This design was run with modified .lib files in place of the original ASAP7 PDK's. Gate delays, capacitances and power were changed (see the excerpt below), so these are not the results of the original ASAP7. The PDK's .lef, .gds and wire RC files are unchanged.

<file path="src/rtl/honzales_pkg.sv">
// Shared definitions for the honzales run controller: FSM encoding,
// register byte offsets and CTRL/STATUS bit positions.
package honzales_pkg;

    typedef enum logic [1:0] {
        ST_IDLE    = 2'd0,
        ST_PRERST  = 2'd1,
        ST_RUN     = 2'd2,
        ST_CAPTURE = 2'd3
    } state_t;

    // Register byte offsets within the 256-byte window
    localparam logic [7:0] OFF_CTRL   = 8'h00;
    localparam logic [7:0] OFF_CYCLES = 8'h04;
    localparam logic [7:0] OFF_STATUS = 8'h08;
    localparam logic [7:0] OFF_RESULT = 8'h0C;
    localparam logic [7:0] OFF_REMAIN = 8'h10;

    // CTRL bit positions
    localparam int CTRL_START_BIT    = 0;
    localparam int CTRL_ABORT_BIT    = 1;
    localparam int CTRL_IRQ_EN_BIT   = 2;
    localparam int CTRL_IN_LEVEL_BIT = 3;

    // STATUS bit positions (state occupies bits 1:0)
    localparam int STAT_BUSY_BIT    = 2;
    localparam int STAT_DONE_BIT    = 3;
    localparam int STAT_ABORTED_BIT = 4;

    // Value of the PRERST cycle counter on the last core-reset cycle
    localparam logic PRERST_LAST = 1'b1;

endpackage

</file>
<file path="src/rtl/wb_regs_slave.sv">
// Wishbone register slave: address decode, single-cycle ack, register
// storage for CTRL/CYCLES and the read mux. Command bits leave as pulses.
module wb_regs_slave
    import honzales_pkg::*;
#(
    parameter logic [31:0] BASE_ADDR = 32'h3000_0000,
    parameter int          CNT_W     = 16
) (
    input  logic             i_clk,
    input  logic             i_srst,
    input  logic             i_wbs_stb,
    input  logic             i_wbs_cyc,
    input  logic             i_wbs_we,
    input  logic [3:0]       i_wbs_sel,
    input  logic [31:0]      i_wbs_dat,
    input  logic [31:0]      i_wbs_adr,
    output logic             o_wbs_ack,
    output logic [31:0]      o_wbs_dat,
    input  state_t           i_state,
    input  logic             i_done,
    input  logic             i_aborted,
    input  logic [7:0]       i_result,
    input  logic [CNT_W-1:0] i_remain,
    output logic             o_start,
    output logic             o_abort,
    output logic             o_done_clr,
    output logic             o_aborted_clr,
    output logic             o_irq_en,
    output logic             o_in_level,
    output logic [CNT_W-1:0] o_cycles
);

    logic             r_ack;
    logic [31:0]      r_dat;
    logic             r_irq_en;
    logic             r_in_level;
    logic [CNT_W-1:0] r_cycles;

    logic             w_valid;
    logic             w_wr;
    logic [7:0]       w_off;
    logic             w_wr_ctrl;
    logic             w_wr_cycles;
    logic             w_wr_status;
    logic [31:0]      w_rdata;
    logic [CNT_W-1:0] w_cycles_next;
    logic             w_unused_ok;

    assign w_valid = i_wbs_cyc & i_wbs_stb & (i_wbs_adr[31:8] == BASE_ADDR[31:8]);
    assign w_off   = i_wbs_adr[7:0];
    // Writes land on the ack cycle, while the master still holds the request
    assign w_wr    = r_ack & w_valid & i_wbs_we;

    // CTRL and STATUS live entirely in byte lane 0
    assign w_wr_ctrl   = w_wr & (w_off == OFF_CTRL) & i_wbs_sel[0];
    assign w_wr_status = w_wr & (w_off == OFF_STATUS) & i_wbs_sel[0];
    assign w_wr_cycles = w_wr & (w_off == OFF_CYCLES);

    assign o_start       = w_wr_ctrl & i_wbs_dat[CTRL_START_BIT];
    assign o_abort       = w_wr_ctrl & i_wbs_dat[CTRL_ABORT_BIT];
    assign o_done_clr    = w_wr_status & i_wbs_dat[STAT_DONE_BIT];
    assign o_aborted_clr = w_wr_status & i_wbs_dat[STAT_ABORTED_BIT];

    // CYCLES byte-lane merge: each bit follows the select of its byte
    generate
        for (genvar gi = 0; gi < CNT_W; gi++) begin : g_cyc_bit
            assign w_cycles_next[gi] = (w_wr_cycles & i_wbs_sel[gi/8]) ?
                                       i_wbs_dat[gi] : r_cycles[gi];
        end
    endgenerate

    // Read mux; unmapped offsets return zero
    always_comb begin
        w_rdata = '0;
        case (w_off)
            OFF_CTRL: begin
                w_rdata[CTRL_IRQ_EN_BIT]   = r_irq_en;
                w_rdata[CTRL_IN_LEVEL_BIT] = r_in_level;
            end
            OFF_CYCLES: w_rdata[CNT_W-1:0] = r_cycles;
            OFF_STATUS: begin
                w_rdata[1:0]             = i_state;
                w_rdata[STAT_BUSY_BIT]    = (i_state != ST_IDLE);
                w_rdata[STAT_DONE_BIT]    = i_done;
                w_rdata[STAT_ABORTED_BIT] = i_aborted;
            end
            OFF_RESULT: w_rdata[7:0] = i_result;
            OFF_REMAIN: w_rdata[CNT_W-1:0] = i_remain;
            default:    w_rdata = '0;
        endcase
    end

    // Ack/read-data pipeline and CTRL/CYCLES storage
    always_ff @(posedge i_clk) begin
        if (i_srst) begin
            r_ack      <= 1'b0;
            r_dat      <= '0;
            r_irq_en   <= 1'b0;
            r_in_level <= 1'b0;
            r_cycles   <= '0;
        end else begin
            r_ack    <= w_valid & ~r_ack;
            r_dat    <= (w_valid & ~r_ack) ? w_rdata : 32'h0;
            r_cycles <= w_cycles_next;
            if (w_wr_ctrl) begin
                r_irq_en   <= i_wbs_dat[CTRL_IRQ_EN_BIT];
                r_in_level <= i_wbs_dat[CTRL_IN_LEVEL_BIT];
            end
        end
    end

    // Data bits beyond the implemented fields are intentionally ignored
    assign w_unused_ok = ^{i_wbs_dat, i_wbs_sel};

    assign o_wbs_ack  = r_ack;
    assign o_wbs_dat  = r_dat;
    assign o_irq_en   = r_irq_en;
    assign o_in_level = r_in_level;
    assign o_cycles   = r_cycles;

endmodule

</file>
<file path="src/rtl/honzales_run_ctrl.sv">
// Run controller for an 8-bit sequenced core: pulses core reset for two
// cycles, enables the core for CYCLES steps, then captures its output.
module honzales_run_ctrl
    import honzales_pkg::*;
#(
    parameter logic [31:0] BASE_ADDR = 32'h3000_0000,
    parameter int          CNT_W     = 16
) (
    input  logic        wb_clk_i,
    input  logic        wb_rst_i,
    input  logic        wbs_stb_i,
    input  logic        wbs_cyc_i,
    input  logic        wbs_we_i,
    input  logic [3:0]  wbs_sel_i,
    input  logic [31:0] wbs_dat_i,
    input  logic [31:0] wbs_adr_i,
    output logic        wbs_ack_o,
    output logic [31:0] wbs_dat_o,
    input  logic        la_start,
    output logic        core_rst,
    output logic        core_en,
    output logic        core_in,
    input  logic [7:0]  core_out,
    output logic        irq
);

    state_t           r_state, w_state_next;
    logic [CNT_W-1:0] r_remain, w_remain_next;
    logic [7:0]       r_result, w_result_next;
    logic             r_done, w_done_next;
    logic             r_aborted, w_aborted_next;
    logic             r_pre_cnt, w_pre_cnt_next;
    logic             r_la_q;
    logic             r_core_in;

    logic             w_start_wr;
    logic             w_abort_wr;
    logic             w_done_clr;
    logic             w_aborted_clr;
    logic             w_irq_en;
    logic             w_in_level;
    logic [CNT_W-1:0] w_cycles;
    logic             w_la_rise;
    logic             w_start;
    logic             w_core_en;
    logic             w_core_rst;

    wb_regs_slave #(
        .BASE_ADDR (BASE_ADDR),
        .CNT_W     (CNT_W)
    ) u_regs (
        .i_clk         (wb_clk_i),
        .i_srst        (wb_rst_i),
        .i_wbs_stb     (wbs_stb_i),
        .i_wbs_cyc     (wbs_cyc_i),
        .i_wbs_we      (wbs_we_i),
        .i_wbs_sel     (wbs_sel_i),
        .i_wbs_dat     (wbs_dat_i),
        .i_wbs_adr     (wbs_adr_i),
        .o_wbs_ack     (wbs_ack_o),
        .o_wbs_dat     (wbs_dat_o),
        .i_state       (r_state),
        .i_done        (r_done),
        .i_aborted     (r_aborted),
        .i_result      (r_result),
        .i_remain      (r_remain),
        .o_start       (w_start_wr),
        .o_abort       (w_abort_wr),
        .o_done_clr    (w_done_clr),
        .o_aborted_clr (w_aborted_clr),
        .o_irq_en      (w_irq_en),
        .o_in_level    (w_in_level),
        .o_cycles      (w_cycles)
    );

    // A START write and an la_start edge together still mean one run;
    // an ABORT in the same write suppresses the start.
    assign w_la_rise = la_start & ~r_la_q;
    assign w_start   = (w_start_wr | w_la_rise) & ~w_abort_wr;

    // State and datapath registers
    always_ff @(posedge wb_clk_i) begin
        if (wb_rst_i) begin
            r_state   <= ST_IDLE;
            r_remain  <= '0;
            r_result  <= '0;
            r_done    <= 1'b0;
            r_aborted <= 1'b0;
            r_pre_cnt <= 1'b0;
            r_la_q    <= 1'b1;
            r_core_in <= 1'b0;
        end else begin
            r_state   <= w_state_next;
            r_remain  <= w_remain_next;
            r_result  <= w_result_next;
            r_done    <= w_done_next;
            r_aborted <= w_aborted_next;
            r_pre_cnt <= w_pre_cnt_next;
            r_la_q    <= la_start;
            r_core_in <= w_in_level;
        end
    end

    // Next-state, datapath next values and core control outputs
    always_comb begin
        w_state_next   = r_state;
        w_remain_next  = r_remain;
        w_result_next  = r_result;
        w_done_next    = r_done & ~w_done_clr;
        w_aborted_next = r_aborted & ~w_aborted_clr;
        w_pre_cnt_next = r_pre_cnt;
        w_core_en      = 1'b0;
        w_core_rst     = 1'b0;

        case (r_state)
            ST_IDLE: begin
                if (w_start) begin
                    w_state_next   = ST_PRERST;
                    w_remain_next  = w_cycles;
                    w_pre_cnt_next = 1'b0;
                    w_done_next    = 1'b0;
                    w_aborted_next = 1'b0;
                end
            end
            ST_PRERST: begin
                w_core_rst = 1'b1;
                if (r_pre_cnt == PRERST_LAST) begin
                    w_pre_cnt_next = 1'b0;
                    // REMAIN holds the length latched at start, immune to later CYCLES writes
                    w_state_next   = (r_remain == '0) ? ST_CAPTURE : ST_RUN;
                end else begin
                    w_pre_cnt_next = PRERST_LAST;
                end
            end
            ST_RUN: begin
                w_core_en     = 1'b1;
                w_remain_next = r_remain - CNT_W'(1);
                if (r_remain <= CNT_W'(1)) begin
                    w_state_next = ST_CAPTURE;
                end
            end
            ST_CAPTURE: begin
                w_result_next = core_out;
                w_done_next   = 1'b1;
                w_state_next  = ST_IDLE;
            end
            default: w_state_next = ST_IDLE;
        endcase

        // Abort overrides everything except in IDLE; RESULT and DONE stay put
        if (w_abort_wr && (r_state != ST_IDLE)) begin
            w_state_next   = ST_IDLE;
            w_remain_next  = r_remain;
            w_result_next  = r_result;
            w_done_next    = r_done & ~w_done_clr;
            w_aborted_next = 1'b1;
            w_pre_cnt_next = 1'b0;
        end
    end

    assign core_en  = w_core_en;
    assign core_rst = w_core_rst | wb_rst_i;
    assign core_in  = r_core_in;
    assign irq      = w_irq_en & r_done;

endmodule

</file>
<file path="config.mk">
export PLATFORM = asap7
export DESIGN_NAME = honzales_run_ctrl
export DESIGN_NICKNAME = d
export VERILOG_FILES = /design/src/rtl/honzales_pkg.sv /design/src/rtl/wb_regs_slave.sv /design/src/rtl/honzales_run_ctrl.sv
export SDC_FILE = /design/constraint.sdc
export NUM_CORES = 1
export LEC_CHECK = 0
export ABC_CLOCK_PERIOD_IN_PS = 680
export BUFFER_PORTS_ARGS = -buffer_cell BUFx3_ASAP7_75t_R
export CAP_MARGIN = 10
export CORE_MARGIN = 1
export CORE_UTILIZATION = 48
export CORNER = WC
export CTS_CLUSTER_DIAMETER = 40
export CTS_CLUSTER_SIZE = 40
export DETAILED_ROUTE_END_ITERATION = 8
export GPL_TIMING_DRIVEN = 0
export HOLD_SLACK_MARGIN = 8.0
export PLACE_DENSITY_LB_ADDON = 0.05
export SKIP_CTS_REPAIR_TIMING = 1
export SLEW_MARGIN = 10
export SYNTH_ARGS = -nofsm -noshare
export SYNTH_HDL_FRONTEND = slang
export SYNTH_SLANG_ARGS = --single-unit
export WC_NLDM_LIB_FILES = /design/modified/asap7sc7p5t_AO_RVT_SS_nldm_211120.lib /design/modified/asap7sc7p5t_INVBUF_RVT_SS_nldm_220122.lib /design/modified/asap7sc7p5t_OA_RVT_SS_nldm_211120.lib /design/modified/asap7sc7p5t_SIMPLE_RVT_SS_nldm_211120.lib /design/modified/asap7sc7p5t_SEQ_RVT_SS_nldm_220123.lib
</file>
<file path="constraint.sdc">
# times in ps, capacitances in fF
create_clock -name wb_clk_i -period 680 [get_ports wb_clk_i]
set_input_delay 170 -clock wb_clk_i [delete_from_list [all_inputs] [get_ports wb_clk_i]]
set_output_delay 170 -clock wb_clk_i [all_outputs]
set_load 0.5 [all_outputs]
</file>
<file path="asap7_excerpts/config.mk">
# Excerpt of asap7/config.mk
# A value set with ?= is a default, which the design's own settings replace.
export DONT_USE_CELLS          = *x1p*_ASAP7* *xp*_ASAP7*
export DONT_USE_CELLS          += SDF* ICG*
export MIN_ROUTING_LAYER       ?= M2
export MIN_CLK_ROUTING_LAYER   ?= M4
export MAX_ROUTING_LAYER       ?= M7
</file>
<file path="asap7_excerpts/tech.lef">
# Excerpt of asap7/lef/asap7_tech_1x_201209.lef
LAYER M1
  TYPE ROUTING ;
  DIRECTION VERTICAL ;
  PITCH 0.036 ;
  WIDTH 0.018 ;
END M1
LAYER M2
  TYPE ROUTING ;
  DIRECTION HORIZONTAL ;
  WIDTH 0.018 ;
  PITCH 0.045 0.036 ;
END M2
LAYER M3
  TYPE ROUTING ;
  DIRECTION VERTICAL ;
  PITCH 0.036 ;
  WIDTH 0.018 ;
END M3
LAYER M4
  TYPE ROUTING ;
  DIRECTION HORIZONTAL ;
  PITCH 0.048 ;
  WIDTH 0.024 ;
END M4
LAYER M5
  TYPE ROUTING ;
  DIRECTION VERTICAL ;
  PITCH 0.048 ;
  WIDTH 0.024 ;
END M5
LAYER M6
  TYPE ROUTING ;
  DIRECTION HORIZONTAL ;
  PITCH 0.064 ;
  WIDTH 0.032 ;
END M6
LAYER M7
  TYPE ROUTING ;
  DIRECTION VERTICAL ;
  PITCH 0.064 ;
  WIDTH 0.032 ;
  TYPE ROUTING ;
  DIRECTION VERTICAL ;
END M7
# Excerpt of asap7/lef/asap7sc7p5t_28_R_1x_220121a.lef
SITE asap7sc7p5t
  CLASS CORE ;
  SIZE 0.054 BY 0.270 ;
END asap7sc7p5t
</file>
<file path="asap7_excerpts/setRC.tcl">
# Excerpt of asap7/setRC.tcl
# kohm/um and fF/um, for estimates until the routed wires are extracted.
set_layer_rc -layer M2 -resistance 4.62311E-02 -capacitance 1.84542E-01
set_layer_rc -layer M3 -resistance 3.63251E-02 -capacitance 1.53955E-01
set_layer_rc -layer M4 -resistance 2.03083E-02 -capacitance 1.89434E-01
set_layer_rc -layer M5 -resistance 1.93005E-02 -capacitance 1.71593E-01
set_layer_rc -layer M6 -resistance 1.18619E-02 -capacitance 1.76146E-01
set_layer_rc -layer M7 -resistance 1.25311E-02 -capacitance 1.47030E-01
set_wire_rc -signal -resistance 3.23151E-02 -capacitance 1.73323E-01
set_wire_rc -clock -resistance 5.13971E-02 -capacitance 1.44549E-01
</file>
<file path="asap7_excerpts/modified/cells.lib">
/* modified .lib (not the original values) */
/* An excerpt, not the whole library; the values are the modified ones that the flow read. Cells:
   for some kinds of gate, the type with the most total area after synthesis (run 1). It also covers
   part of the worst setup path after layout (run 1). Some of that path's arcs have their delay
   table, with only the index points near the path's slews and loads. The other tables are samples,
   cut to their first index points. All files have the units and conditions of the first. Other
   cells, attributes and tables are omitted. */
/* /design/modified/asap7sc7p5t_AO_RVT_SS_nldm_211120.lib (modified) */
library (asap7sc7p5t_AO_RVT_SS_nldm_211120) {
  delay_model : table_lookup;
  capacitive_load_unit (1,ff);
  leakage_power_unit : "1pW";
  time_unit : "1ps";
  voltage_unit : "1V";
  input_threshold_pct_fall : 50;
  input_threshold_pct_rise : 50;
  nom_voltage : 0.63;
  output_threshold_pct_fall : 50;
  output_threshold_pct_rise : 50;
  slew_lower_threshold_pct_fall : 10;
  slew_lower_threshold_pct_rise : 10;
  slew_upper_threshold_pct_fall : 90;
  slew_upper_threshold_pct_rise : 90;
  lu_table_template (delay_template_7x7_x1) {
    variable_1 : input_net_transition;
    variable_2 : total_output_net_capacitance;
  }
  cell (AO21x1_ASAP7_75t_R) {
    area : 0.08748;
    pin (Y) {
      direction : output;
      function : "(A1 * A2) + (B)";
      max_capacitance : 46.08;
      timing () {
        related_pin : "A2";
        timing_sense : positive_unate;
        timing_type : combinational;
        cell_fall (delay_template_7x7_x1) {
          index_1 ("20, 40, 80");
          index_2 ("1.44, 2.88, 5.76");
          values ( \
            "47.7137, 57.8333, 76.3126", \
            "54.9971, 65.1432, 83.536", \
            "65.5049, 76.0556, 94.9692" \
          );
        }
      }
    }
    pin (A1) {
      direction : input;
      capacitance : 0.622552;
    }
    pin (A2) {
      direction : input;
      capacitance : 0.639185;
    }
    pin (B) {
      direction : input;
      capacitance : 0.640261;
    }
  }
  cell (AOI21x1_ASAP7_75t_R) {
    area : 0.11664;
    leakage_power () {
      value : 2550.37;
    }
    pin (Y) {
      direction : output;
      function : "(!A1 * !B) + (!A2 * !B)";
      max_capacitance : 23.04;
    }
    pin (A1) {
      direction : input;
      capacitance : 1.24563;
    }
    pin (A2) {
      direction : input;
      capacitance : 1.07128;
    }
    pin (B) {
      direction : input;
      capacitance : 1.29028;
    }
  }
}
/* /design/modified/asap7sc7p5t_INVBUF_RVT_SS_nldm_220122.lib (modified) */
library (asap7sc7p5t_INVBUF_RVT_SS_nldm_211120) {
  lu_table_template (delay_template_7x7_x1) {
    variable_1 : input_net_transition;
    variable_2 : total_output_net_capacitance;
  }
  power_lut_template (power_template_7x7_x1) {
    variable_1 : input_transition_time;
    variable_2 : total_output_net_capacitance;
  }
  cell (BUFx2_ASAP7_75t_R) {
    area : 0.0729;
    leakage_power () {
      value : 2809.99;
    }
    pin (Y) {
      direction : output;
      function : "A";
      max_capacitance : 92.16;
      internal_power () {
        related_pin : "A";
        rise_power (power_template_7x7_x1) {
          index_1 ("5, 10");
          index_2 ("1.44, 2.88");
          values ( \
            "0.106809, 0.111673", \
            "0.105332, 0.110034" \
          );
        }
      }
    }
    pin (A) {
      direction : input;
      capacitance : 0.612865;
    }
  }
  cell (BUFx3_ASAP7_75t_R) {
    area : 0.08748;
    pin (Y) {
      direction : output;
      function : "A";
      max_capacitance : 92.16;
      timing () {
        related_pin : "A";
        timing_sense : positive_unate;
        timing_type : combinational;
        cell_fall (delay_template_7x7_x1) {
          index_1 ("5, 10, 20, 40, 80, 160");
          index_2 ("1.44, 2.88, 5.76, 11.52");
          values ( \
            "26.0603, 29.5975, 35.5442, 46.0125", \
            "27.7536, 31.3094, 37.2317, 47.7238", \
            "31.5907, 35.1501, 41.0869, 51.5877", \
            "38.8912, 42.4235, 48.3826, 58.8791", \
            "50.0156, 53.8866, 60.1067, 70.8376", \
            "64.6055, 68.799, 75.6161, 86.631" \
          );
        }
      }
    }
    pin (A) {
      direction : input;
      capacitance : 0.711125;
    }
  }
  cell (INVx1_ASAP7_75t_R) {
    area : 0.04374;
    leakage_power () {
      value : 650.585;
    }
    pin (Y) {
      direction : output;
      function : "!A";
      max_capacitance : 46.08;
      timing () {
        related_pin : "A";
        timing_sense : negative_unate;
        timing_type : combinational;
        cell_rise (delay_template_7x7_x1) {
          index_1 ("5, 10, 20");
          index_2 ("0.72, 1.44");
          values ( \
            "8.74371, 12.8685", \
            "10.3008, 14.4541", \
            "13.3848, 17.6253" \
          );
        }
      }
    }
    pin (A) {
      direction : input;
      capacitance : 0.810272;
    }
  }
}
/* /design/modified/asap7sc7p5t_OA_RVT_SS_nldm_211120.lib (modified) */
library (asap7sc7p5t_OA_RVT_SS_nldm_211120) {
  lu_table_template (delay_template_7x7_x1) {
    variable_1 : input_net_transition;
    variable_2 : total_output_net_capacitance;
  }
  power_lut_template (power_template_7x7_x1) {
    variable_1 : input_transition_time;
    variable_2 : total_output_net_capacitance;
  }
  cell (OA211x2_ASAP7_75t_R) {
    area : 0.11664;
    leakage_power () {
      value : 2267.17;
    }
    pin (Y) {
      direction : output;
      function : "(A1 * B * C) + (A2 * B * C)";
      max_capacitance : 92.16;
      timing () {
        related_pin : "A1";
        timing_sense : positive_unate;
        timing_type : combinational;
        cell_rise (delay_template_7x7_x1) {
          index_1 ("5, 10, 20");
          index_2 ("1.44, 2.88, 5.76");
          values ( \
            "35.5639, 41.6969, 51.9631", \
            "36.8681, 42.9861, 53.2647", \
            "39.6517, 45.7876, 56.0483" \
          );
        }
      }
      internal_power () {
        related_pin : "C";
        when : "(!A1 * A2 * B)";
        rise_power (power_template_7x7_x1) {
          index_1 ("5, 10, 20");
          index_2 ("1.44, 2.88");
          values ( \
            "0.151414, 0.155382", \
            "0.150702, 0.154682", \
            "0.149449, 0.153744" \
          );
        }
      }
    }
    pin (A1) {
      direction : input;
      capacitance : 0.470619;
    }
    pin (A2) {
      direction : input;
      capacitance : 0.500659;
    }
    pin (B) {
      direction : input;
      capacitance : 0.37954;
    }
    pin (C) {
      direction : input;
      capacitance : 0.390162;
    }
  }
}
/* /design/modified/asap7sc7p5t_SIMPLE_RVT_SS_nldm_211120.lib (modified) */
library (asap7sc7p5t_SIMPLE_RVT_SS_nldm_211120) {
  lu_table_template (delay_template_7x7_x1) {
    variable_1 : input_net_transition;
    variable_2 : total_output_net_capacitance;
  }
  cell (AND3x1_ASAP7_75t_R) {
    area : 0.08748;
    pin (Y) {
      direction : output;
      function : "(A * B * C)";
      max_capacitance : 46.08;
      timing () {
        related_pin : "B";
        timing_sense : positive_unate;
        timing_type : combinational;
        cell_rise (delay_template_7x7_x1) {
          index_1 ("20, 40, 80, 160");
          index_2 ("0.72, 1.44, 2.88");
          values ( \
            "31.01, 35.886, 44.3975", \
            "34.9257, 39.7753, 48.2733", \
            "41.2703, 46.3245, 55.0188", \
            "50.7344, 55.9708, 64.8162" \
          );
        }
      }
    }
    pin (A) {
      direction : input;
      capacitance : 0.592561;
    }
    pin (B) {
      direction : input;
      capacitance : 0.552024;
    }
    pin (C) {
      direction : input;
      capacitance : 0.55117;
    }
  }
  cell (AND4x1_ASAP7_75t_R) {
    area : 0.10206;
    leakage_power () {
      value : 1936.76;
    }
    pin (Y) {
      direction : output;
      function : "(A * B * C * D)";
      max_capacitance : 46.08;
    }
    pin (A) {
      direction : input;
      capacitance : 0.597306;
    }
    pin (B) {
      direction : input;
      capacitance : 0.551816;
    }
    pin (C) {
      direction : input;
      capacitance : 0.547894;
    }
    pin (D) {
      direction : input;
      capacitance : 0.568599;
    }
  }
  cell (NAND2x1_ASAP7_75t_R) {
    area : 0.08748;
    leakage_power () {
      value : 1417.66;
    }
    pin (Y) {
      direction : output;
      function : "(!A) + (!B)";
      max_capacitance : 46.08;
    }
    pin (A) {
      direction : input;
      capacitance : 1.06363;
    }
    pin (B) {
      direction : input;
      capacitance : 1.06311;
    }
  }
  cell (NAND3x1_ASAP7_75t_R) {
    area : 0.16038;
    pin (Y) {
      direction : output;
      function : "(!A) + (!B) + (!C)";
      max_capacitance : 46.08;
      timing () {
        related_pin : "C";
        timing_sense : negative_unate;
        timing_type : combinational;
        cell_rise (delay_template_7x7_x1) {
          index_1 ("10, 20, 40");
          index_2 ("0.72, 1.44, 2.88");
          values ( \
            "27.9108, 34.0102, 45.9528", \
            "32.1396, 38.3772, 50.1938", \
            "41.3816, 47.618, 59.5611" \
          );
        }
      }
    }
    pin (A) {
      direction : input;
      capacitance : 1.38609;
    }
    pin (B) {
      direction : input;
      capacitance : 1.34678;
    }
    pin (C) {
      direction : input;
      capacitance : 1.28717;
    }
  }
  cell (NOR2x1_ASAP7_75t_R) {
    area : 0.08748;
    leakage_power () {
      value : 1339;
    }
    pin (Y) {
      direction : output;
      function : "(!A * !B)";
      max_capacitance : 46.08;
      timing () {
        related_pin : "A";
        timing_sense : negative_unate;
        timing_type : combinational;
        cell_rise (delay_template_7x7_x1) {
          index_1 ("5, 10, 20");
          index_2 ("0.72, 1.44");
          values ( \
            "18.407, 24.5451", \
            "20.5614, 26.745", \
            "24.2909, 30.5208" \
          );
        }
      }
    }
    pin (A) {
      direction : input;
      capacitance : 1.29748;
    }
    pin (B) {
      direction : input;
      capacitance : 1.3188;
    }
  }
  cell (OR3x1_ASAP7_75t_R) {
    area : 0.08748;
    leakage_power () {
      value : 1586.3;
    }
    pin (Y) {
      direction : output;
      function : "(A) + (B) + (C)";
      max_capacitance : 46.08;
    }
    pin (A) {
      direction : input;
      capacitance : 0.691966;
    }
    pin (B) {
      direction : input;
      capacitance : 0.643738;
    }
    pin (C) {
      direction : input;
      capacitance : 0.644394;
    }
  }
  cell (OR5x1_ASAP7_75t_R) {
    area : 0.11664;
    pin (Y) {
      direction : output;
      function : "(A) + (B) + (C) + (D) + (E)";
      max_capacitance : 46.08;
      timing () {
        related_pin : "A";
        timing_sense : positive_unate;
        timing_type : combinational;
        cell_fall (delay_template_7x7_x1) {
          index_1 ("20, 40");
          index_2 ("2.88, 5.76, 11.52");
          values ( \
            "90.9704, 111.727, 147.322", \
            "95.749, 116.505, 152.059" \
          );
        }
      }
    }
    pin (A) {
      direction : input;
      capacitance : 0.608653;
    }
    pin (B) {
      direction : input;
      capacitance : 0.547771;
    }
    pin (C) {
      direction : input;
      capacitance : 0.545824;
    }
    pin (D) {
      direction : input;
      capacitance : 0.547437;
    }
    pin (E) {
      direction : input;
      capacitance : 0.594304;
    }
  }
  cell (TIELOx1_ASAP7_75t_R) {
    area : 0.04374;
    leakage_power () {
      value : 1.34068;
    }
    pin (L) {
      direction : output;
      function : "0";
    }
  }
  cell (XNOR2x2_ASAP7_75t_R) {
    area : 0.16038;
    leakage_power () {
      value : 3411.16;
    }
    pin (Y) {
      direction : output;
      function : "(A * B) + (!A * !B)";
      max_capacitance : 92.16;
      timing () {
        related_pin : "A";
        timing_sense : positive_unate;
        timing_type : combinational;
        when : "B";
        cell_rise (delay_template_7x7_x1) {
          index_1 ("5, 10");
          index_2 ("1.44, 2.88");
          values ( \
            "48.0166, 56.8781", \
            "50.0093, 58.8739" \
          );
        }
      }
    }
    pin (A) {
      direction : input;
      capacitance : 1.30818;
    }
    pin (B) {
      direction : input;
      capacitance : 1.24525;
    }
  }
}
/* /design/modified/asap7sc7p5t_SEQ_RVT_SS_nldm_220123.lib (modified) */
library (asap7sc7p5t_SEQ_RVT_SS_nldm_220123) {
  lu_table_template (delay_template_7x7) {
    variable_1 : input_net_transition;
    variable_2 : total_output_net_capacitance;
  }
  power_lut_template (passive_power_template_7x1) {
    variable_1 : input_transition_time;
  }
  cell (DFFHQNx1_ASAP7_75t_R) {
    area : 0.2916;
    leakage_power () {
      value : 4439.02;
    }
    pin (QN) {
      direction : output;
      function : "IQN";
      max_capacitance : 46.08;
      timing () {
        related_pin : "CLK";
        timing_sense : non_unate;
        timing_type : rising_edge;
        cell_rise (delay_template_7x7) {
          index_1 ("5, 10");
          index_2 ("0.72, 1.44, 2.88");
          values ( \
            "81.2943, 90.3109, 105.075", \
            "83.4266, 92.4371, 107.208" \
          );
        }
      }
    }
    pin (CLK) {
      direction : input;
      capacitance : 0.522566;
      internal_power () {
        when : "(!D * !QN)";
        fall_power (passive_power_template_7x1) {
          index_1 ("5, 10, 20");
          values ( \
            "0.410685, 0.408771, 0.405043" \
          );
        }
      }
    }
    pin (D) {
      direction : input;
      capacitance : 0.613929;
    }
    ff (IQN,IQNN) {
      clocked_on : "CLK";
      next_state : "!D";
    }
  }
}
</file>
The following results are with the modified .lib, not the original.
* Word-level counts from Yosys, hierarchy flattened *
Cells that the tools add are included.

cells by class
  add/subtract/negate cells = 1
  order comparisons = 1
  eq/ne operators = 11
  mux-type cells = 23
  bitwise gates (word level) = 30
  reductions and logical operators = 13

operators by type and width
  kind                                                                     number
  16-bit case mux with 2 select lines                                      1
  24-bit by 22-bit == test with 1-bit output (second input constant)       1
  1-bit bitwise AND                                                        21
  8-bit by 4-bit == test with 1-bit output (second input constant)         2
  16-bit by 1-bit <= comparator with 1-bit output (second input constant)  1
  16-bit zero test                                                         1
  16-bit 2-to-1 mux                                                        1
  2-bit case mux with 4 select lines                                       2
  8-bit case mux with 2 select lines                                       1
  16-bit by 1-bit subtractor with 16-bit output (second input constant)    1
  1-bit 2-to-1 mux                                                         10
  2-bit case mux with 5 select lines                                       1
  3-bit case mux with 3 select lines                                       1
  8-bit by 3-bit == test with 1-bit output (second input constant)         1
  8-bit by 5-bit == test with 1-bit output (second input constant)         1
  8-bit zero test                                                          1
  1-bit NOT                                                                7
  2-bit 2-to-1 mux                                                         3
  2-bit inequality test (second input constant)                            3
  3-bit AND reduction                                                      2
  2-bit nonzero test                                                       3
  2-bit == test (second input constant)                                    2
  1-bit case mux with 2 select lines                                       2
  1-bit case mux with 4 select lines                                       1
  other kinds (6)                                                          9

storage, ports and cells
  bits in registers = 82
  input port bits = 82
  word-level logic and storage cells = 94

* Longest topological paths before layout *
Gate-level depths: netlist (run 1).

  depth after elaboration = 12
  depth in mapped cells = 9
  mapped depth without buffers = 8

* Hierarchy *
A second synthesis (run 1) with hierarchy kept.

unflattened totals
  cells, all modules = 463
  area, all modules = 56.162 sq um

by module, submodules not included
  module             times used  cells each  area an instance (sq um)
  honzales_run_ctrl  1           228         28.227
  wb_regs_slave      1           235         27.935

* Worst setup path before layout (run 1) *
No wires, ideal clock.

  path type = input to register
  start point = input port wbs_adr_i[13]
  end point = register u_regs.r_cycles[14] (netlist: u_regs.o_cycles[14])
  setup time = 34.2 ps
  arrival = 710.8 ps
  setup slack = -65.1 ps
  stages = 9
  buffers on the path = 2
  path through = OR4x1 OR3x1 OR3x1 OR3x1 OR5x1 BUFx2 BUFx2 NAND2x1 OA211x2

on the way
  cells in the longest elaborated chain, start to end = 6

ends and longest elaborated chain
  what                                        line                     text
  start: declaration                          honzales_run_ctrl.sv:16  input logic [31:0] wbs_adr_i,
  24-bit by 22-bit == test with 1-bit output  wb_regs_slave.sv:49      assign w_valid = i_wbs_cyc & i_wbs_stb & (i_wbs_adr[31:8] == BASE_ADDR[31:8]);
  1-bit bitwise AND                           wb_regs_slave.sv:49
  1-bit bitwise AND (2 in series)             wb_regs_slave.sv:52      assign w_wr = r_ack & w_valid & i_wbs_we;
  1-bit bitwise AND                           wb_regs_slave.sv:57      assign w_wr_cycles = w_wr & (w_off == OFF_CYCLES);
  1-bit bitwise AND                           wb_regs_slave.sv:67      assign w_cycles_next[gi] = (w_wr_cycles & i_wbs_sel[gi/8]) ?
  end signal: assignment                      wb_regs_slave.sv:104     r_cycles <= w_cycles_next;
  end: declaration                            wb_regs_slave.sv:37      logic [CNT_W-1:0] r_cycles;

No other way between the ends.
A chain may end at the register's enable or synchronous reset.

* Worst setup path after layout (run 1) *
  start point = input port wbs_adr_i[20]
  end point = register r_pre_cnt

on the way
  cells in the longest elaborated chain, start to end = 11
  elaborated cells between the ends (all ways) = 15
  classes of those cells = eq/ne: 2; bitwise: 10; reduce/logical: 3

ends and longest elaborated chain
  what                                            line                                      text
  24-bit by 22-bit == test with 1-bit output (*)  wb_regs_slave.sv:49
  1-bit bitwise AND (*)                           wb_regs_slave.sv:49
  1-bit bitwise AND (*) (2 in series)             wb_regs_slave.sv:52
  1-bit bitwise AND (*) (2 in series)             wb_regs_slave.sv:55                       assign w_wr_ctrl = w_wr & (w_off == OFF_CTRL) & i_wbs_sel[0];
  1-bit bitwise AND (on tied branches)            wb_regs_slave.sv:59, wb_regs_slave.sv:60
  1-bit OR or 1-bit NOT (tied branches)           honzales_run_ctrl.sv:79                   assign w_start = (w_start_wr | w_la_rise) & ~w_abort_wr;
  1-bit bitwise AND                               honzales_run_ctrl.sv:79
  2-bit inequality test (no line)                 --
  2-bit AND reduction (no line)                   --
  end signal: assignment                          honzales_run_ctrl.sv:98                   r_pre_cnt <= w_pre_cnt_next;
  end: declaration                                honzales_run_ctrl.sv:32                   logic r_pre_cnt, w_pre_cnt_next;

Every way passes the cells marked *; elsewhere a longest branch is shown, timed or not.

* Use of the excerpt's cells after synthesis (run 1) *
cells by type
  library cell                   number  total area (sq um)
  DFFHQNx1                       66      19.246
  OA211x2                        29      3.383
  BUFx2                          36      2.624
  NAND2x1                        30      2.624
  NOR2x1                         30      2.624
  INVx1                          45      1.968
  AOI21x1                        15      1.750
  AO21x1                         18      1.575
  OR3x1                          17      1.487
  AND4x1                         10      1.021
  AND3x1                         11      0.962
  OR5x1                          4       0.467
  BUFx3                          2       0.175
  NAND3x1                        1       0.160
  XNOR2x2                        1       0.160
  TIELOx1                        1       0.044
  types not in the excerpt (17)  76      9.710
  all cells                      392     49.980

* Worst setup path after layout (run 1), arc by arc *
Extracted parasitics: loads include the wires, and delays are computed at the effective capacitance, not at the whole load.

start of the path
  path type = input to register
  arrival at the input port = 170.0 ps

arcs
  library cell  timing arc  edge in and out  wire delay to the input (ps)  input slew (ps)  fanout  load (fF)  cell delay (ps)
  BUFx3         A to Y      fall to fall     0.1                           0.2              1       0.71       22.6
  OR4x1         D to Y      fall to fall     0.0                           10.6             1       0.72       66.8
  OR5x1         A to Y      fall to fall     0.1                           25.3             3       3.44       96.1
  OR3x1         C to Y      fall to fall     0.3                           64.2             4       4.57       88.6
  OR4x2         A to Y      fall to fall     0.7                           68.7             5       6.62       114.1
  BUFx3         A to Y      fall to fall     2.0                           66.4             10      9.24       61.9
  AO21x1        A2 to Y     fall to fall     0.7                           43.4             2       1.98       59.7
  NAND3x1       C to Y      fall to rise     0.2                           37.6             1       0.69       40.0
  AND3x1        B to Y      rise to rise     0.1                           41.2             1       0.70       35.0

end of the path
  arrival = 759.0 ps
  data required time = 759.1 ps
  setup slack = 0.1 ps

The following results are with the modified .lib, not the original.
==> results of run 1 <==
==> layout make-up <==
class | count | area share, %
plain buffers | 40 | 5.34
clock buffers | 11 | 1.47
clock inverters | 1 | 0.0949
inverters | 45 | 3.25
multi-input cells | 240 | 41.8
flip-flops and latches | 66 | 31.3
well taps | 74 | 3.51
tie cells | 16 | 1.14
repair buffers | 85 | 12.1
==> power breakdown <==
part	internal [W]	switching (W)	total [W]	leakage, nW
Combinational	0.00000908	0.00000958	0.0000195	885
Sequential	0.0000824	0.000000568	0.0000832	235
Clock	0.0000122	0.0000325	0.0000447	19.6
==> placed cells by master (no fill, tap or decap), types with 2 or more instances in the layout <==
master / netlist / final
BUFx3: 2 / 87
DFFHQNx1: 66 / 66
INVx1: 45 / 43
BUFx2: 36 / 43
NOR2x1: 30 / 30
NAND2x1: 30 / 29
OA211x2: 29 / 29
AO21x1: 18 / 18
OR3x1: 17 / 17
TIELOx1: 1 / 16
OA21x2: 15 / 15
AOI21x1: 15 / 15
AND3x1: 11 / 11
OA22x2: 10 / 10
AND4x1: 10 / 10
OA222x2: 8 / 8
OR4x1: 7 / 7
AND2x2: 5 / 5
AO32x1: 5 / 5
AND5x1: 5 / 5
OR5x1: 4 / 4
INVx2: 0 / 3
OR2x2: 3 / 3
NOR3x1: 3 / 3
BUFx6f: 2 / 3
OAI21x1: 3 / 3
AOI211x1: 3 / 3
BUFx4f: 0 / 2
AOI22x1: 2 / 2
AO221x1: 2 / 2
==> kinds of logic (layout without fill, tap and decap cells) <==
kind of cell	Yosys count	after routing
AOI/OAI and AO/OA	110	110
xor gates and xnor gates	1	1
buffers and inverters	85	182
DFF	66	66
other	1	16
and+or+nand+nor	129	129
==> sequential cells by signal (all words and copies together) (netlist names) <==
| register | flops |
|---|---|
| core_in | 1 |
| r_aborted | 1 |
| r_done | 1 |
| r_la_q | 1 |
| r_pre_cnt | 1 |
| r_remain | 16 |
| r_result | 8 |
| r_state | 2 |
| u_regs.o_cycles | 16 |
| u_regs.o_in_level | 1 |
| u_regs.o_irq_en | 1 |
| u_regs.o_wbs_ack | 1 |
| u_regs.o_wbs_dat | 16 |
==> metrics by stage <==
stage / setup TNS, ps / util (%) / total power (W) / cell area, µm²
global route: -0.834 / 60.6 / 0.000151 / 61.4
CTS: -136 / 60.3 / 0.000147 / 61.1
floorplan: -835 / - / 0.0000983 / 50.8
global placement: -3789 / 59.3 / 0.000106 / 60.2
finish: 0 / 60.6 / 0.000147 / 61.4
detailed placement: -3866 / 59.3 / 0.000106 / 60.2
==> critical path: stages <==
cell,delay (ps)
BUFx3,23
OR4x1,67
OR5x1,96
OR3x1,89
OR4x2,114
BUFx3,62
AO21x1,60
NAND3x1,40
AND3x1,35
==> path summary, 6_finish.rpt <==
kind | start | end | slack, ps | cells after the start
max | wbs_adr_i[20] | r_pre_cnt | 0.1 | 9
min | la_start | r_la_q | 91 | 2
max reg2reg | u_regs.o_wbs_ack | r_pre_cnt | 65 | 7
min reg2reg | r_remain[11] | u_regs.o_wbs_dat[11] | 120 | 2
==> per-layer routing <==
layer  track usage [%]  share of wire, %  up-vias
M2                23.0                41     2079
M3                16.7                43      274
M5                3.23               3.6        0
M6                   0                 0        0
M7                   0                 0        -
M4                4.28                13       52
M1                   -                 -     1583
==> summary.txt, run 1 <==
Outcome
  • Status: complete, no violations

CTS
  • Maximum level of the CTS H-tree: 3
  • CTS tree: built
  • CTS Root Cell: BUFx2
  • Worst skew pair latency: 107 ps
  • Clock-pin slew on the worst setup and hold paths: 55 ps
  • Clock Path Buffers: 2
  • TritonCTS buffer count: 9
  • Number of clock sinks: 66

Placed design
  • Gpl congestion: 0.603
  • Pre-CTS setup slack: -109 ps
  • Buffers on Ports: 83
  • HPWL after DPL: 894 µm
  • Post-Place Cells: 564

Final layout
  • Layout cell share with drive strength beyond 1: 42.5%
  • Footprint of the multi-input gates: 25.7 µm²
  • Reg area: 19.2 µm²
  • Fin nets: 585
  • Area growth syn-to-layout: 22.9%
  • Cell Count, Final, Fillers Out: 578
  • # fillers: 568
  • # diodes: 0

Floorplanning
  • Rows: 37
  • Starting Density: 49.3%
  • # IOs: 119
  • Chip width: 12.2 µm
  • CORE AREA: 101 µm²
  • Die height: 12.2 µm
  • Die area: 149 µm²

Synthesis
  • Syn Std Cell Area: 50.0 µm²
  • Top area cells in the synthesized netlist: DFFHQNx1 39%, OA211x2 6.8%, BUFx2 5.3%
  • Register bit count reported by yosys: 66
  • Avg Inst Size Synth: 0.128 µm²
  • Synth top area share: 38.5%
  • Area share of and/or/nand/nor cells after synthesis: 24.7%
  • Main combinational cell family by area after synthesis: compound AO/OA/AOI/OAI gates
  • Total number of yosys warnings: 1
  • Yosys cell types: 33
  • Synth Flop Type: DFFHQNx1
  • Synth cell count leaders: 66 x DFFHQNx1, 45 x INVx1, 36 x BUFx2, 30 x NAND2x1, 30 x NOR2x1
  • Sequential share of the synthesized area: 38.5%
  • Cell taking the most area after synthesis: DFFHQNx1
  • Synth Instances: 392
  • Adder-cell share of the synthesized area: 0%
  • Compound-cell area share of the yosys netlist: 26.3%
  • Count leader, synth: DFFHQNx1
  • XOR/XNOR Fraction of Synth Area: 0.321%
  • Asr flop ratio synth: 0%

Worst setup path
  • Max FO, Critical Path: 10
  • CP Data Arrival Time: 759 ps
  • Worst setup EP type: flop
  • Required @ worst endpoint: 759 ps
  • Startpoint Class: input port
  • Crit path kind: in -> reg

Global routing
  • First-pass GRT wire length: 1810 µm
  • Largest net degree at the start of global routing: 11
  • Total gr overflow: 0
  • Global Route Usage Sum: 9.56%
  • Number of global-route vias before repair: 3801

Detailed routing
  • DRT antenna net count: 0
  • Routed wl M4: 146 µm
  • Via-to-Cell Ratio: 6.90
  • DR vias: 3988
  • DR DRC count: 0
  • Initial DRC count: 72
  • Routed wire per std cell: 2.00 µm
  • Routed WL: 1160 µm
  • TritonRoute pass-1 iters: 4
  • M3 wire len: 497 µm
  • M2 WL: 471 µm

Timing
  • Final Max Tran Viols: 0
  • Final setup viols: 0
  • Slew headroom: 60.3%
  • Crit path time final: 680 ps
  • Clock Skews: 11.0 ps
  • Final worst slack: 0.105 ps
  • Least-Margin Pin Slew: 127 ps
  • Fmax: 1470 MHz
  • Hold Slack: 91.5 ps
  • Crit share post-route: 100%
  • RSZ-0062 raised after global routing: yes
  • Final Hold Vio Count: 0

Pwr
  • P per Cell Area: 2400 mW/mm²
  • Peak supply drop: 0.999 mV
  • Leak Pwr: 1140 nW

Flow run
  • Max_cap viols: 0

Worst hold path
  • Min-Delay Path Class: in -> reg
Note: power is estimated with default switching activity, not from simulation.
==> run 2, diff against run 1 <==
--- a/config.mk
+++ b/config.mk
@@ -16,7 +16,9 @@
 export DETAILED_ROUTE_END_ITERATION = 8
 export GPL_TIMING_DRIVEN = 0
 export HOLD_SLACK_MARGIN = 8.0
+export MAX_ROUTING_LAYER = M5
 export PLACE_DENSITY_LB_ADDON = 0.05
+export REMOVE_ABC_BUFFERS = 1
 export SKIP_CTS_REPAIR_TIMING = 1
 export SLEW_MARGIN = 10
 export SYNTH_ARGS = -nofsm -noshare
The following results are with the modified .lib, not the original.
==> summary.txt, run 2 (synthesis gave the netlist of run 1 again) <==
Detailed routing
  • M3 wire len: 522 µm
  • DR DRC count: 0
  • Routed WL: 1130 µm
  • Initial DRC count: 86
  • TritonRoute pass-1 iters: 4
  • Via-to-Cell Ratio: 6.88
  • DRT antenna net count: 0
  • Routed wl M4: 91 µm
  • M2 WL: 432 µm
  • Highest metal used: M5
  • Routed wire per std cell: 1.97 µm
  • DR vias: 3941

Pwr
  • Clock share of power: 34.6%
  • Total power: 0.000157 W
  • Part of the power in registers: 53.4%
  • Switching Fraction: 31.5%
  • Net Switching: 0.0000493 W
  • Leak Pwr: 1120 nW
  • P per Cell Area: 2540 mW/mm²
  • Int Pwr: 0.000106 W
  • Peak supply drop: 1.74 mV
  • Logic pwr share: 12.0%

Final layout
  • Fin nets: 576
  • # diodes: 0
  • Commonest non-fill, non-tap cell in the layout: BUFx3
  • Cell Count, Final, Fillers Out: 573
  • Layout cell share with drive strength beyond 1: 42.7%
  • Final instance area: 61.5 µm²
  • Most frequent cells in the layout: 87 x BUFx3, 64 x DFFHQNx1, 43 x INVx1
  • Area growth syn-to-layout: 23.1%
  • # fillers: 573

Timing
  • Clock Skews: 12.1 ps
  • Final worst slack: 7.18 ps
  • Crit path time final: 673 ps
  • Least-Margin Pin Slew: 263 ps
  • Final setup viols: 0
  • Final Max Tran Viols: 0
  • Slew headroom: 17.8%
  • Hold Slack: 77.4 ps
  • Fmax: 1490 MHz
  • Final Hold Vio Count: 0
  • RSZ-0062 raised after global routing: no
  • Crit share post-route: 98.9%

Placed design
  • Post-Place Cells: 532
  • HPWL after DPL: 806 µm
  • Buffers on Ports: 84
  • Pre-CTS setup slack: -189 ps
  • Placed Area: 58.0 µm²
  • Gpl congestion: 0.599

CTS
  • Worst skew pair latency: 116 ps
  • TritonCTS buffer count: 9
  • Clock Path Buffers: 2
  • CTS Root Cell: BUFx2
  • CTS tree: built
  • Clock-pin slew on the worst setup and hold paths: 68 ps
  • Number of clock sinks: 66
  • Maximum level of the CTS H-tree: 3

Floorplanning
  • CORE AREA: 101 µm²
  • Chip width: 12.2 µm
  • Die area: 149 µm²
  • Rows: 37
  • # IOs: 119
  • Starting Density: 49.3%
  • Die height: 12.2 µm

Worst setup path
  • Worst setup EP type: flop
  • Required @ worst endpoint: 766 ps
  • Startpoint Class: input port
  • Max FO, Critical Path: 7
  • Crit path kind: in -> reg
  • CP Data Arrival Time: 759 ps

Global routing
  • Largest net degree at the start of global routing: 20
  • Number of global-route vias before repair: 3712
  • Global Route Usage Sum: 11.9%
  • Total gr overflow: 0
  • First-pass GRT wire length: 1740 µm

Worst hold path
  • Min-Delay Path Class: in -> reg

Outcome
  • Status: complete, no violations

Flow run
  • Max_cap viols: 0
-- run 2: per-stage QoR --
stage | setup TNS (ps) | utilization (%)
final | 0 | 60.7
after global routing | 0 | 60.7
after CTS | -1062 | 58.5
after detailed placement | -6548 | 57.2
after global placement | -7552 | 56.3
after floorplan | -2958 | -
-- run 2: area by class of cell --
| class | instances | area [µm²] | area share, % |
|---|---|---|---|
| repair buffers | 114 | 10.0 | 16.3 |
| clock buffers | 10 | 0.919 | 1.49 |
| multi-input cells | 242 | 26.0 | 42.2 |
| clock inverters | 6 | 0.423 | 0.687 |
| flip-flops and latches | 66 | 19.3 | 31.3 |
| inverters | 45 | 2.03 | 3.29 |
| tie cells | 16 | 0.700 | 1.14 |
| well taps | 74 | 2.16 | 3.51 |
-- run 2: routing by layer --
layer  vias to the layer above  track usage, %
M7                           -               -
M6                           0               -
M5                           0            4.17
M4                          73            3.90
M3                         245            17.0
M2                        2048            20.1
M1                        1575               -
-- run 2: final timing paths --
path                                        start             endpoint  slack (ps)  depth (start not counted)
worst max-delay path                wbs_adr_i[13]  u_regs.o_cycles[12]           7                         10
worst min-delay path                     la_start               r_la_q          77                          2
worst max register to register   u_regs.o_wbs_ack          r_remain[2]          63                          7
worst min register to register  u_regs.o_in_level              core_in         116                          1
-- run 2: power groups by stage --
stage | logic, W | registers (W) | clock network (W)
final | 0.0000188 | 0.0000836 | 0.0000541
after global routing | 0.0000198 | 0.0000837 | 0.0000583
after CTS | 0.0000176 | 0.0000837 | 0.0000552
after detailed placement | 0.0000175 | 0.0000872 | 0
after global placement | 0.0000169 | 0.0000872 | 0
after floorplan | 0.00000898 | 0.0000870 | 0
-- run 2: worst max-delay path, stage by stage --
cell and delay, ps:
BUFx3 23, OR4x1 67, OR3x1 69, OR3x2 90
OR3x1 67, OR5x1 102, BUFx3 56, BUFx4f 45
NAND2x1 24, OA211x2 43
==> run 3, diff against run 2 <==
--- a/config.mk
+++ b/config.mk
@@ -8,7 +8,7 @@
 export ABC_CLOCK_PERIOD_IN_PS = 680
 export BUFFER_PORTS_ARGS = -buffer_cell BUFx3_ASAP7_75t_R
 export CAP_MARGIN = 10
-export CORE_MARGIN = 1
+export CORE_MARGIN = 0.5
 export CORE_UTILIZATION = 48
 export CORNER = WC
 export CTS_CLUSTER_DIAMETER = 40
The following results are with the modified .lib, not the original.
==> summary.txt, run 3 (synthesis gave the netlist of run 1 again) <==
Worst setup path
  • Required @ worst endpoint: 761 ps
  • Worst setup EP type: flop
  • CP Data Arrival Time: 756 ps
  • Max FO, Critical Path: 6
  • Startpoint Class: input port
  • Crit path kind: in -> reg

Placed design
  • HPWL after DPL: 769 µm
  • Buffers on Ports: 84
  • Placed Area: 57.9 µm²
  • Pre-CTS setup slack: -187 ps
  • Gpl congestion: 0.583

Timing
  • Crit path time final: 675 ps
  • Final setup viols: 0
  • Crit share post-route: 99.3%
  • Slew headroom: 15.7%
  • Clock Skews: 12.0 ps
  • Fmax: 1480 MHz
  • Final Hold Vio Count: 0
  • Final worst slack: 4.88 ps
  • Setup TNS: 0 ps
  • Final Max Tran Viols: 0
  • Least-Margin Pin Slew: 270 ps

Final layout
  • Layout cell share with drive strength beyond 1: 42.8%
  • Area growth syn-to-layout: 23.0%
  • Footprint of the multi-input gates: 26.0 µm²
  • # diodes: 0
  • Reg area: 19.3 µm²
  • Final instance area: 61.5 µm²
  • Most frequent cells in the layout: 92 x BUFx3, 64 x DFFHQNx1, 43 x INVx1
  • # fillers: 539
  • Final core utilization: 60.6%
  • Commonest non-fill, non-tap cell in the layout: BUFx3
  • Fin nets: 577

Floorplanning
  • Starting Density: 49.3%
  • Rows: 37
  • Chip width: 11.2 µm
  • Die area: 126 µm²
  • CORE AREA: 101 µm²
  • # IOs: 119
  • Die height: 11.2 µm

Global routing
  • First-pass GRT wire length: 1650 µm
  • Number of global-route vias before repair: 3580
  • Total gr overflow: 0
  • Largest net degree at the start of global routing: 20
  • Global Route Usage Sum: 13.7%

Detailed routing
  • DR DRC count: 0
  • Routed WL: 1080 µm
  • Initial DRC count: 66
  • TritonRoute pass-1 iters: 4
  • DR vias: 3970
  • Via-to-Cell Ratio: 6.92
  • DRT antenna net count: 0
  • Routed wire per std cell: 1.89 µm

CTS
  • TritonCTS buffer count: 9
  • Clock Path Buffers: 2
  • CTS tree: built
  • Clock-pin slew on the worst setup and hold paths: 61 ps
  • Maximum level of the CTS H-tree: 3
  • Number of clock sinks: 66
  • CTS Root Cell: BUFx2
  • Worst skew pair latency: 114 ps

Worst hold path
  • Min-Delay Path Class: in -> reg

Pwr
  • Leak Pwr: 1120 nW
  • Peak supply drop: 1.22 mV
  • P per Cell Area: 2520 mW/mm²

Outcome
  • Status: complete, no violations

Flow run
  • Max_cap viols: 0
run 3: cell types whose count changed in the layout (fill, tap and decap cells not counted), sizes merged:
| cell | delta |
|---|---|
| BUF | +5 |
| INV | -4 |
run 3: layout make-up:
class	count	share of cell area, %
multi-input combinational	242	42.2
sequential	66	31.4
timing repair buffer	115	16.3
tap	74	3.51
inverter	45	3.30
clock buffer	14	1.99
tie	16	1.14
clock inverter	2	0.214
run 3: layer usage:
| metal | vias up | routed length [µm] | GRT usage, % |
|---|---|---|---|
| M3 | 232 | 516 | 20.4 |
| M4 | 71 | 87 | 4.43 |
| M7 | - | 0 | - |
| M5 | 0 | 51 | 3.36 |
| M2 | 2089 | 427 | 23.6 |
| M1 | 1578 | - | - |
| M6 | 0 | 0 | - |
run 3: stage by stage:
stage | instances | hold slack [ps] | power [W]
floorplan | 367 | 113 | 0.0000960
global placement | 525 | 121 | 0.000104
CTS | 548 | 82.5 | 0.000154
detailed placement | 532 | 121 | 0.000105
finish | 574 | 86.3 | 0.000155
global route | 574 | 70.2 | 0.000160
run 3: worst paths after layout:
kind / start / slack [ps] / to / cells past startpoint
worst max-delay path: wbs_adr_i[20] / 5 / r_remain[0] / 9
worst min-delay path: wbs_dat_i[11] / 86 / u_regs.o_cycles[11] / 2
worst max register to register: u_regs.o_wbs_ack / 78 / r_remain[0] / 7
worst min register to register: u_regs.o_in_level / 123 / core_in / 1
run 3: worst max-delay path, cell delays in order:
cell and delay, ps:
BUFx3 23, OR4x1 66, OR5x1 110, OR3x2 83, OR4x2 104, BUFx2 49
AND2x2 41, NOR2x1 53, OA211x2 54
run 3: power breakdown:
group | leakage (nW) | internal (W) | switching [W] | total [W]
clock network | 28.3 | 0.0000173 | 0.0000353 | 0.0000527
logic | 852 | 0.00000860 | 0.00000898 | 0.0000184
registers | 236 | 0.0000824 | 0.000000905 | 0.0000836
total | 1120 | 0.000108 | 0.0000452 | 0.000155
